===== src/rtl/uart_rx.sv =====
// uart_rx: oversampling UART receiver, 8N1 by default, LSB first.
// The serial line goes through a two-flop synchronizer. A falling edge
// starts a frame. The start bit is re-checked at mid-bit, each data bit is
// sampled one bit period later, and the stop bit is checked at its middle.
// Received words are presented on a valid/ready output. rx_frame_err and
// rx_overrun are one-cycle pulses.
// Optional feature: define UART_RX_PARITY_EN to add an even-parity bit
// between the data bits and the stop bit, plus the rx_parity_err output.
module uart_rx #(
    parameter int clk_rate = 100000000,
    parameter int Baud     = 115200,
    parameter int Word_len = 8
) (
    input  logic                clk,
    input  logic                rst,
    input  logic                Uart_rx,
    output logic [Word_len-1:0] rx_data,
    output logic                rx_data_valid,
    input  logic                rx_data_ready,
    output logic                rx_frame_err,
`ifdef UART_RX_PARITY_EN
    output logic                rx_parity_err,
`endif
    output logic                rx_overrun
);

    localparam int Baud_div = clk_rate / Baud;
    localparam int CW       = $clog2(Baud_div) + 1;
    localparam int BW       = (Word_len > 1) ? $clog2(Word_len) : 1;

    // Terminal counts: half a bit for the start bit, a full bit elsewhere
    localparam logic [CW-1:0] half_lim = CW'(Baud_div / 2 - 1);
    localparam logic [CW-1:0] bit_lim  = CW'(Baud_div - 1);
    localparam logic [BW-1:0] last_bit = BW'(Word_len - 1);

`ifdef UART_RX_PARITY_EN
    localparam int SW = 3;
`else
    localparam int SW = 2;
`endif
    localparam logic [SW-1:0] IDLE   = SW'(0);
    localparam logic [SW-1:0] START  = SW'(1);
    localparam logic [SW-1:0] DATA   = SW'(2);
    localparam logic [SW-1:0] STOP   = SW'(3);
`ifdef UART_RX_PARITY_EN
    localparam logic [SW-1:0] PARITY = SW'(4);
`endif

    logic                sync1;
    logic                rx_s;
    logic                rx_s_d;
    logic [SW-1:0]       state;
    logic [CW-1:0]       baud_cnt;
    logic [BW-1:0]       bit_cnt;
    logic [Word_len-1:0] shift_reg;
`ifdef UART_RX_PARITY_EN
    logic                par_bit;
`endif

    logic fall_edge;
    logic start_tc;
    logic bit_tc;
    logic stop_done;
    logic out_free;
    logic parity_bad;

    // Event decode for the FSM and the output stage
    always_comb begin
        fall_edge = rx_s_d & ~rx_s;
        start_tc  = (baud_cnt == half_lim);
        bit_tc    = (baud_cnt == bit_lim);
        stop_done = (state == STOP) && bit_tc;
        // A load is allowed when the slot is empty or is being consumed this cycle
        out_free  = ~rx_data_valid | rx_data_ready;
`ifdef UART_RX_PARITY_EN
        parity_bad = ^{shift_reg, par_bit};
`else
        parity_bad = 1'b0;
`endif
    end

    // Two-flop synchronizer plus a delayed copy for falling-edge detection
    always_ff @(posedge clk) begin
        if (!rst) begin
            sync1  <= 1'b1;
            rx_s   <= 1'b1;
            rx_s_d <= 1'b1;
        end else begin
            sync1  <= Uart_rx;
            rx_s   <= sync1;
            rx_s_d <= rx_s;
        end
    end

    // Frame FSM: bit timing, data shifting and state sequencing
    always_ff @(posedge clk) begin
        if (!rst) begin
            state     <= IDLE;
            baud_cnt  <= {CW{1'b0}};
            bit_cnt   <= {BW{1'b0}};
            shift_reg <= {Word_len{1'b0}};
`ifdef UART_RX_PARITY_EN
            par_bit   <= 1'b0;
`endif
        end else begin
            case (state)
                IDLE: begin
                    baud_cnt <= {CW{1'b0}};
                    bit_cnt  <= {BW{1'b0}};
                    if (fall_edge) begin
                        state <= START;
                    end
                end
                START: begin
                    if (start_tc) begin
                        baud_cnt <= {CW{1'b0}};
                        // Line back high at mid start bit: treat it as a glitch
                        state    <= rx_s ? IDLE : DATA;
                    end else begin
                        baud_cnt <= baud_cnt + CW'(1);
                    end
                end
                DATA: begin
                    if (bit_tc) begin
                        baud_cnt  <= {CW{1'b0}};
                        shift_reg <= {rx_s, shift_reg[Word_len-1:1]};
                        if (bit_cnt == last_bit) begin
                            bit_cnt <= {BW{1'b0}};
`ifdef UART_RX_PARITY_EN
                            state   <= PARITY;
`else
                            state   <= STOP;
`endif
                        end else begin
                            bit_cnt <= bit_cnt + BW'(1);
                        end
                    end else begin
                        baud_cnt <= baud_cnt + CW'(1);
                    end
                end
`ifdef UART_RX_PARITY_EN
                PARITY: begin
                    if (bit_tc) begin
                        baud_cnt <= {CW{1'b0}};
                        par_bit  <= rx_s;
                        state    <= STOP;
                    end else begin
                        baud_cnt <= baud_cnt + CW'(1);
                    end
                end
`endif
                STOP: begin
                    if (bit_tc) begin
                        // Leave at mid stop bit so the next start edge is not missed
                        baud_cnt <= {CW{1'b0}};
                        state    <= IDLE;
                    end else begin
                        baud_cnt <= baud_cnt + CW'(1);
                    end
                end
                default: begin
                    state    <= IDLE;
                    baud_cnt <= {CW{1'b0}};
                    bit_cnt  <= {BW{1'b0}};
                end
            endcase
        end
    end

    // Output register, handshake and one-cycle error pulses
    always_ff @(posedge clk) begin
        if (!rst) begin
            rx_data       <= {Word_len{1'b0}};
            rx_data_valid <= 1'b0;
            rx_frame_err  <= 1'b0;
            rx_overrun    <= 1'b0;
`ifdef UART_RX_PARITY_EN
            rx_parity_err <= 1'b0;
`endif
        end else begin
            rx_frame_err <= 1'b0;
            rx_overrun   <= 1'b0;
`ifdef UART_RX_PARITY_EN
            rx_parity_err <= 1'b0;
`endif
            if (rx_data_valid && rx_data_ready) begin
                rx_data_valid <= 1'b0;
            end else begin
                rx_data_valid <= rx_data_valid;
            end
            if (stop_done) begin
                if (!rx_s) begin
                    rx_frame_err <= 1'b1;
                end else if (parity_bad) begin
`ifdef UART_RX_PARITY_EN
                    rx_parity_err <= 1'b1;
`endif
                end else if (out_free) begin
                    // This load overrides the clear when both happen together
                    rx_data       <= shift_reg;
                    rx_data_valid <= 1'b1;
                end else begin
                    rx_overrun <= 1'b1;
                end
            end
        end
    end

endmodule


===== config.mk =====
export PLATFORM = asap7
export DESIGN_NAME = uart_rx
export DESIGN_NICKNAME = d
export VERILOG_FILES = /design/src/rtl/uart_rx.sv
export SDC_FILE = /design/constraint.sdc
export NUM_CORES = 1
export LEC_CHECK = 0
export BUFFER_PORTS_ARGS = -buffer_cell BUFx2_ASAP7_75t_R
export CAP_MARGIN = 10
export CELL_PAD_IN_SITES_DETAIL_PLACEMENT = 2
export CELL_PAD_IN_SITES_GLOBAL_PLACEMENT = 2
export CORE_MARGIN = 0.75
export CORE_UTILIZATION = 39
export CORNER = BC
export DETAILED_ROUTE_END_ITERATION = 7
export GPL_TIMING_DRIVEN = 0
export PLACE_DENSITY_LB_ADDON = 0.1
export RECOVER_POWER = 25
export SLEW_MARGIN = 10
export SYNTH_ARGS = -nofsm -noshare
export SYNTH_HDL_FRONTEND = slang
export SYNTH_SLANG_ARGS = --single-unit

===== constraint.sdc =====
# times in ps, capacitances in fF
create_clock -name clk -period 290 [get_ports clk]
set_input_delay 0 -clock clk [delete_from_list [all_inputs] [get_ports clk]]
set_output_delay 0 -clock clk [all_outputs]
set_load 1 [all_outputs]

==> results of run 1 <==
## placed cells by master (no fill, tap or decap), drive strengths merged, types with 3 or more instances in the layout
| master | instances |
|---|---|
| AND2 | 4 |
| AND3 | 12 |
| AND4 | 3 |
| BUF | 37 |
| DFFHQN | 38 |
| INV | 34 |
| NAND2 | 27 |
| NOR2 | 6 |
| OA21 | 7 |
| OA211 | 20 |
| OR2 | 5 |
| OR3 | 4 |
| OR4 | 6 |
| OR5 | 5 |
## path summary, 6_finish.rpt
kind / to / slack, ps / cells after the start / start
worst min-delay path: shift_reg[3] / 4 / 3 / rst
worst min register to register: rx_s / 29 / 1 / sync1
worst max-delay path: rx_data[5] / 56 / 7 / baud_cnt[1]
worst max register to register: rx_data[5] / 56 / 7 / baud_cnt[1]
## routing by layer
layer / vias to the layer above / track usage [%] / routed length (µm)
M7: - / 0 / 0
M6: 0 / 0 / 0
M5: 0 / 1.97 / 8
M4: 14 / 1.92 / 17
M3: 44 / 15.6 / 241
M2: 885 / 14.1 / 183
M1: 672 / - / -
## cell type report
class                      count  area share, %
buffer                         9           4.03
sequential                    38           39.3
timing repair buffer          21           5.43
clock buffer                   7           2.95
inverter                      34           5.27
multi-input combinational    105           37.2
tap                           56           5.79
## worst register-to-register path, stage delays in order (launching register included)
cell	delay, ps
DFFHQNx1	54
OR4x1	32
OR4x2	39
OR5x1	38
BUFx6f	18
BUFx12f	18
NAND2x1	8
OA211x2	21
## logic make-up (layout without fill, tap and decap cells)
kind of cell           Yosys count  after routing  share of synthesized area (%)
flip-flops                      38             38                           45.8
buffers and inverters           43             71                           10.8
AO/OA/AOI/OAI                   31             31                           14.6
XOR/XNOR                         2              2                           1.33
AND/OR/NAND/NOR                 72             72                           27.4
## through the flow
step           utilization (%)  cells  hold slack, ps  setup slack [ps]
6_report                  47.6    270            3.73              55.8
3_5_place_dp              45.4    256            16.7              55.3
5_1_grt                   47.6    270            3.98              48.8
2_1_floorplan                -    186            1.77              68.6
4_1_cts                   47.6    270            2.98              57.2
3_3_place_gp              45.4    256            16.2              57.2
## where the power goes
group	leakage [nW]	switching, mW	internal, mW	total (mW)
registers	6.17	0.00141	0.198	0.199
clock network	0.674	0.0638	0.0697	0.134
logic	11.6	0.00951	0.00897	0.0185
total	18.5	0.0748	0.277	0.351
==> results.md, run 1 <==
* Status: complete, no violations
* DP HPWL at 340 µm
* Setup violators final at 0
* Die H at 9.38 µm
* Cell row count at 28
* CP top delay family: simple AND/OR/NAND/NOR gates
* Yosys top cell by area: DFFHQNx1
* Gpl congestion at 0.539
* Cell area after layout at 28.2 µm²
* Max-slew violations at 0
* Slew headroom at 85.4%
* P per Cell Area at 12500 mW/mm²
* Synthesized area at 24.2 µm²
* Placed inst area at 26.9 µm²
* Critical path capture point type: flop
* CP Cell Sequence: OR4x1 -> OR4x2 -> OR5x1 -> BUFx6f -> BUFx12f -> NAND2x1 -> OA211x2
* Area Overhead vs Synth at 16.5%
* RSZ-0062 raised after global routing: no
* Slew @ Worst Pin at 46.7 ps
* Clock sinks at 38
* Largest net degree at the start of global routing at 12
* Synth cell types at 23
* Fmax at 4.27 GHz
* Starting Density at 40.9%
* Via density per instance at 5.98
* Max FFs per register at 11
* Syn_nets at 190
* First-pass GRT wire length at 777 µm
* Setup TNS at 0 ps
* CTS Hold Bufs at 7
* DIE AREA at 87.9 µm²
* Worst path bufs/invs at 2
* Flip-flop and latch area at 11.1 µm²
* CP max FO at 10
* Routed len/inst at 1.67 µm
* Worst-path clk slew at 27 ps
* I/O pins at 15
* Main flop type after synthesis: DFFHQNx1
* Clk root buf: BUFx2
* Post-CTS setup buffers at 0
* MaxCap Viol Count at 0
* Clock Skews at 3.61 ps
* Clock latency on the worst-skew pair at 39 ps
* Worst Path Required at 322 ps
* Synthesized flop and latch total at 38
* Gate Count Post-Synth at 186
* Yosys Warn Count at 1
* CTS tree: built
* Core area at 59.2 µm²
* Area share of the leading cell type in the synthesized netlist at 45.8%
* Final Hold Viols at 0
* # resized after CTS at 0
* Die W at 9.38 µm
* Slowest stage delay, CP at 54 ps
* Ratio of cells with drive above 1 in the final layout at 36.9%
* CP arrival at 266 ps
* Top cells by area, synth: DFFHQNx1, NAND2x1, OA211x2
* Pleak at 18.5 nW
* N_diodes at 0
* Number of port buffers at 14
* Remaining Overflow, GRT at 0
* Ys async rst share at 0%
* Seq/Total Area, Yosys at 45.8%
* CP Class: flop to flop
* Final net count at 218
* Design Power at 0.351 mW
* Multi-input logic area at 10.5 µm²
* Syn avg cell area at 0.130 µm²
* Fin crit share at 80.8%
* HP Class: primary input to flop
* Crit path launch type: flop
* H-tree levels at 2
* CTS Buffer Depth at 2
* DRC at 0
* Final WL at 450 µm
* DRT antenna net count at 0
* Tot GR Track Use at 6.98%
* CTS Buf Count at 5
* Post-synth top cells: DFFHQNx1, INVx1, NAND2x1
* Drt first pass iters at 2
* Initial drt markers at 27
* Number of global-route vias before repair at 1711
* Peak supply drop at 2.26 mV
* Via count at 1615
* Min Tclk post-route at 234 ps
* Most common cell in the synthesized netlist: DFFHQNx1
* Number of fill cells at 400
* Critical-path top delay cell: DFFHQNx1
Note: power is estimated with default switching activity, not from simulation.
==> run 2: changes to the inputs <==
==> constraint.sdc (replaced) <==
# times in ps, capacitances in fF
create_clock -name clk -period 235 [get_ports clk]
set_input_delay 0 -clock clk [delete_from_list [all_inputs] [get_ports clk]]
set_output_delay 0 -clock clk [all_outputs]
set_load 1 [all_outputs]
==> results.md, run 2 (synthesized netlist as in run 1, its figures left out) <==
* Status: complete, no violations
* Area Overhead vs Synth at 17.3%
* Number of global-route vias before repair at 1711
* Most common cell after layout, fill and taps aside: DFFHQNx1
* Multi-input logic area at 10.5 µm²
* Clock latency on the worst-skew pair at 39 ps
* N_diodes at 0
* Final net count at 220
* Via count at 1610
* Initial drt markers at 22
* Die H at 9.38 µm
* CP max FO at 10
* Slew @ Worst Pin at 46.7 ps
* Ratio of cells with drive above 1 in the final layout at 38.0%
* Die W at 9.38 µm
* Slew headroom at 85.4%
* Drt first pass iters at 2
* Final WL at 453 µm
* Gpl congestion at 0.539
* Routed length on M4 at 17 µm
* Cell row count at 28
* Clock Skews at 3.59 ps
* Flip-flop and latch area at 11.1 µm²
* DRC at 0
* CP arrival at 258 ps
* R2R Setup Slk at 8 ps
* Number of port buffers at 14
* Int Pwr at 0.341 mW
* Setup TNS at 0 ps
* CTS Buffer Depth at 2
* CTS tree: built
* Worst slack at placement at 0.297 ps
* Fmax at 4.41 GHz
* RSZ-0062 raised after global routing: no
* Clk root buf: BUFx2
* Crit path launch type: flop
* Largest net degree at the start of global routing at 12
* HP Class: primary input to flop
* Clk network pwr share at 38.0%
* Setup violators final at 0
* Peak supply drop at 2.79 mV
* Clock sinks at 38
* Sw Share at 21.3%
* P_sw at 0.0922 mW
* DIE AREA at 87.9 µm²
* Worst-path clk slew at 27 ps
* CP Class: flop to flop
* Starting Density at 40.9%
* MaxCap Viol Count at 0
* First-pass GRT wire length at 777 µm
* DP HPWL at 340 µm
* Max-slew violations at 0
* Via density per instance at 5.92
* Worst Path Required at 267 ps
* H-tree levels at 2
* Core area at 59.2 µm²
* Fin crit share at 96.5%
* Number of fill cells at 398
* WL M2 at 184 µm
* Critical path capture point type: flop
* DRT antenna net count at 0
* Combinational Power Share at 5.3%
* Sequential power share at 56.7%
* P per Cell Area at 15300 mW/mm²
* Most frequent cells in the layout: DFFHQNx1, INVx1, BUFx2
* Remaining Overflow, GRT at 0
* Max FFs per register at 11
* Min Tclk post-route at 227 ps
* Worst Slack Setup Final at 8.33 ps
* Final Hold Viols at 0
* CTS Buf Count at 5
* Tot GR Track Use at 6.98%
* DR WL M3 at 243 µm
* I/O pins at 15
* Design Power at 0.434 mW
* Routed len/inst at 1.67 µm
* Pleak at 18.8 nW
run 2: metrics by stage:
step                cells  instance area, µm²  utilization (%)  hold slack [ps]
finish                272                28.4             48.0             3.76
global route          272                28.4             48.0             3.98
CTS                   270                28.2             47.6             2.98
detailed placement    256                26.9             45.4             16.7
global placement      256                26.9             45.4             16.2
floorplan             186                24.2                -             1.77
run 2: area by class of cell:
class	instances	area share, %
well taps	56	5.75
multi-input cells	105	37.0
inverters	34	5.24
repair buffers	23	6.01
clock buffers	7	2.93
flip-flops and latches	38	39.1
plain buffers	9	4.01
run 2: timing repair:
action / CTS / global route
hold buffers: 7 / 0
setup endpoints to repair: 0 / 3
setup buffers: 0 / 2
resized for setup: 0 / 1
endpoints found under the hold margin: 12 / 0
run 2: power groups by stage:
stage	Sequential [mW]	Clock, mW	Combinational (mW)
6_report	0.246	0.165	0.0230
5_1_grt	0.246	0.172	0.0244
4_1_cts	0.246	0.167	0.0229
3_5_place_dp	0.256	0	0.0202
3_3_place_gp	0.256	0	0.0200
2_1_floorplan	0.256	0	0.0164
run 2: final timing paths:
path               startpoint            to  cells after the start
setup / recovery  baud_cnt[0]    rx_data[5]                      8
hold / removal            rst  shift_reg[3]                      3
setup reg to reg  baud_cnt[0]    rx_data[5]                      8
hold reg to reg         sync1          rx_s                      1
run 2: worst max-delay path, stage by stage (launching register included):
cell and delay (ps):
DFFHQNx1 41, BUFx6f 17, OR4x1 23, OR4x2 36
OR5x1 37, BUFx6f 18, BUFx12f 16, NAND2x1 7
OA211x2 21
run 2: routing by layer:
layer / vias to the layer above / global-route usage [%] / share of wire [%]
M2: 878 / 14.1 / 41
M5: 0 / 1.97 / 1.8
M1: 676 / - / -
M6: 0 / 0 / 0
M4: 14 / 1.92 / 3.8
M3: 42 / 15.6 / 54
M7: - / 0 / 0
==> run 3: changes to the inputs <==
--- a/config.mk
+++ b/config.mk
@@ -7,10 +7,10 @@
 export LEC_CHECK = 0
 export BUFFER_PORTS_ARGS = -buffer_cell BUFx2_ASAP7_75t_R
 export CAP_MARGIN = 10
-export CELL_PAD_IN_SITES_DETAIL_PLACEMENT = 2
-export CELL_PAD_IN_SITES_GLOBAL_PLACEMENT = 2
+export CELL_PAD_IN_SITES_DETAIL_PLACEMENT = 0
+export CELL_PAD_IN_SITES_GLOBAL_PLACEMENT = 1
 export CORE_MARGIN = 0.75
-export CORE_UTILIZATION = 39
+export CORE_UTILIZATION = 47
 export CORNER = BC
 export DETAILED_ROUTE_END_ITERATION = 7
 export GPL_TIMING_DRIVEN = 0
@@ -20,3 +20,4 @@
 export SYNTH_ARGS = -nofsm -noshare
 export SYNTH_HDL_FRONTEND = slang
 export SYNTH_SLANG_ARGS = --single-unit
+export TNS_END_PERCENT = 100
==> results.md, run 3 (synthesized netlist as in run 1, its figures left out) <==
* RSZ-0062 raised after global routing: no
* I/O pins at 15
* Crit path launch type: flop
* P per Cell Area at 15600 mW/mm²
* M3 GRT Util at 11.8%
* Post-Place Cells at 252
* CTS Buffer Depth at 2
* CP Class: flop to flop
* GRT Max-Usage Layer: M2
* DRC at 0
* N_diodes at 0
* HP Class: primary input to flop
* Design Power at 0.442 mW
* Most frequent cells in the layout: DFFHQNx1, INVx1, BUFx2
* Final net count at 220
* GR Util M2 at 13.7%
* Combinational Power Share at 5.1%
* Ratio of cells with drive above 1 in the final layout at 38.2%
* Fin crit share at 96.9%
* Worst Path Required at 267 ps
* Finished Layout Cells at 269
* Placed inst area at 26.7 µm²
* Initial drt markers at 23
* Int Pwr at 0.344 mW
* Most common cell after layout, fill and taps aside: DFFHQNx1
* Number of global-route vias before repair at 1482
* Critical path capture point type: flop
* Peak supply drop at 2.97 mV
* MaxCap Viol Count at 0
* Status: complete, no violations
* Via density per instance at 5.86
* Gpl congestion at 0.520
* CTS Buf Count at 5
* Clock latency on the worst-skew pair at 39 ps
* Final hold slack at 1.39 ps
* CP arrival at 259 ps
* Worst-path clk slew at 27 ps
* DIE AREA at 75.3 µm²
* Sequential power share at 55.6%
* Clock sinks at 38
* Pleak at 18.9 nW
* Largest net degree at the start of global routing at 13
* Setup violators final at 0
* Final WL at 358 µm
* Slew headroom at 85.4%
* Max-slew violations at 0
* Slew @ Worst Pin at 46.6 ps
* Min Tclk post-route at 228 ps
* P_sw at 0.0982 mW
* Clk root buf: BUFx2
* Setup TNS at 0 ps
* Final Hold Viols at 0
* GRT M4 Usage at 2.65%
* Number of port buffers at 14
* Fmax at 4.39 GHz
* DP HPWL at 245 µm
* Die H at 8.68 µm
* Max FFs per register at 11
* Area Overhead vs Synth at 17.1%
* Sw Share at 22.2%
* CP max FO at 10
* Cell area after layout at 28.3 µm²
* DRT antenna net count at 0
* Clk network pwr share at 39.3%
* Core area at 50.0 µm²
* Cell row count at 26
* Routed len/inst at 1.33 µm
* H-tree levels at 2
* Die W at 8.68 µm
* Tot GR Track Use at 6.20%
* Remaining Overflow, GRT at 0
* Drt first pass iters at 4
* Via count at 1575
* CTS tree: built
* First-pass GRT wire length at 608 µm
* Clock Skews at 3.48 ps
* Starting Density at 48.4%
==> run 3: changes by cell type in the layout (fill, tap and decap cells not counted) <==
cell,previous run,this run
INVx3,0,1
==> run 3: metrics by stage <==
stage               setup slack (ps)  utilization (%)
detailed placement              2.43             53.4
finish                          7.30             56.6
floorplan                       13.6                -
global route                    1.19             56.6
global placement                3.02             53.4
CTS                             1.97             56.3
==> run 3: repair_timing <==
action	CTS	global route
setup endpoints to repair	0	4
setup buffers	0	2
hold buffers	7	0
endpoints found under the hold margin	12	0
gates resized for setup	0	1
==> run 3: path summary, 6_finish.rpt <==
check | cells after the start | to | from | slack, ps
worst max register to register | 8 | rx_data[6] | baud_cnt[0] | 7
worst min register to register | 1 | rx_s | sync1 | 32
worst max-delay path | 8 | rx_data[6] | baud_cnt[0] | 7
worst min-delay path | 4 | baud_cnt[2] | rst | 1
==> run 3: area by class of cell <==
class / count / area [µm²]
fill: 283 / 21.7
sequential: 38 / 11.1
multi-input combinational: 105 / 10.5
timing repair buffer: 23 / 1.71
tap: 52 / 1.52
inverter: 34 / 1.49
buffer: 9 / 1.14
clock buffer: 7 / 0.831
clock inverter: 1 / 0.0729
==> run 3: power by group through the flow <==
stage | sequential (mW) | clock [mW] | combinational, mW
CTS | 0.246 | 0.175 | 0.0224
floorplan | 0.256 | 0 | 0.0164
global route | 0.246 | 0.182 | 0.0238
detailed placement | 0.256 | 0 | 0.0198
finish | 0.246 | 0.174 | 0.0226
global placement | 0.256 | 0 | 0.0198
==> run 3: critical path, stage by stage (launching register included) <==
cell and delay, ps:
DFFHQNx1 41, BUFx6f 17, OR4x1 23, OR4x2 36, OR5x1 37, BUFx6f 18
BUFx12f 16, NAND2x1 7, OA211x2 20
==> run 3: routing by layer <==
metal,wire length (µm),vias up
M1,-,677
M2,153,830
M3,176,56
M4,20,12
M5,7,0
M6,0,0
M7,0,-
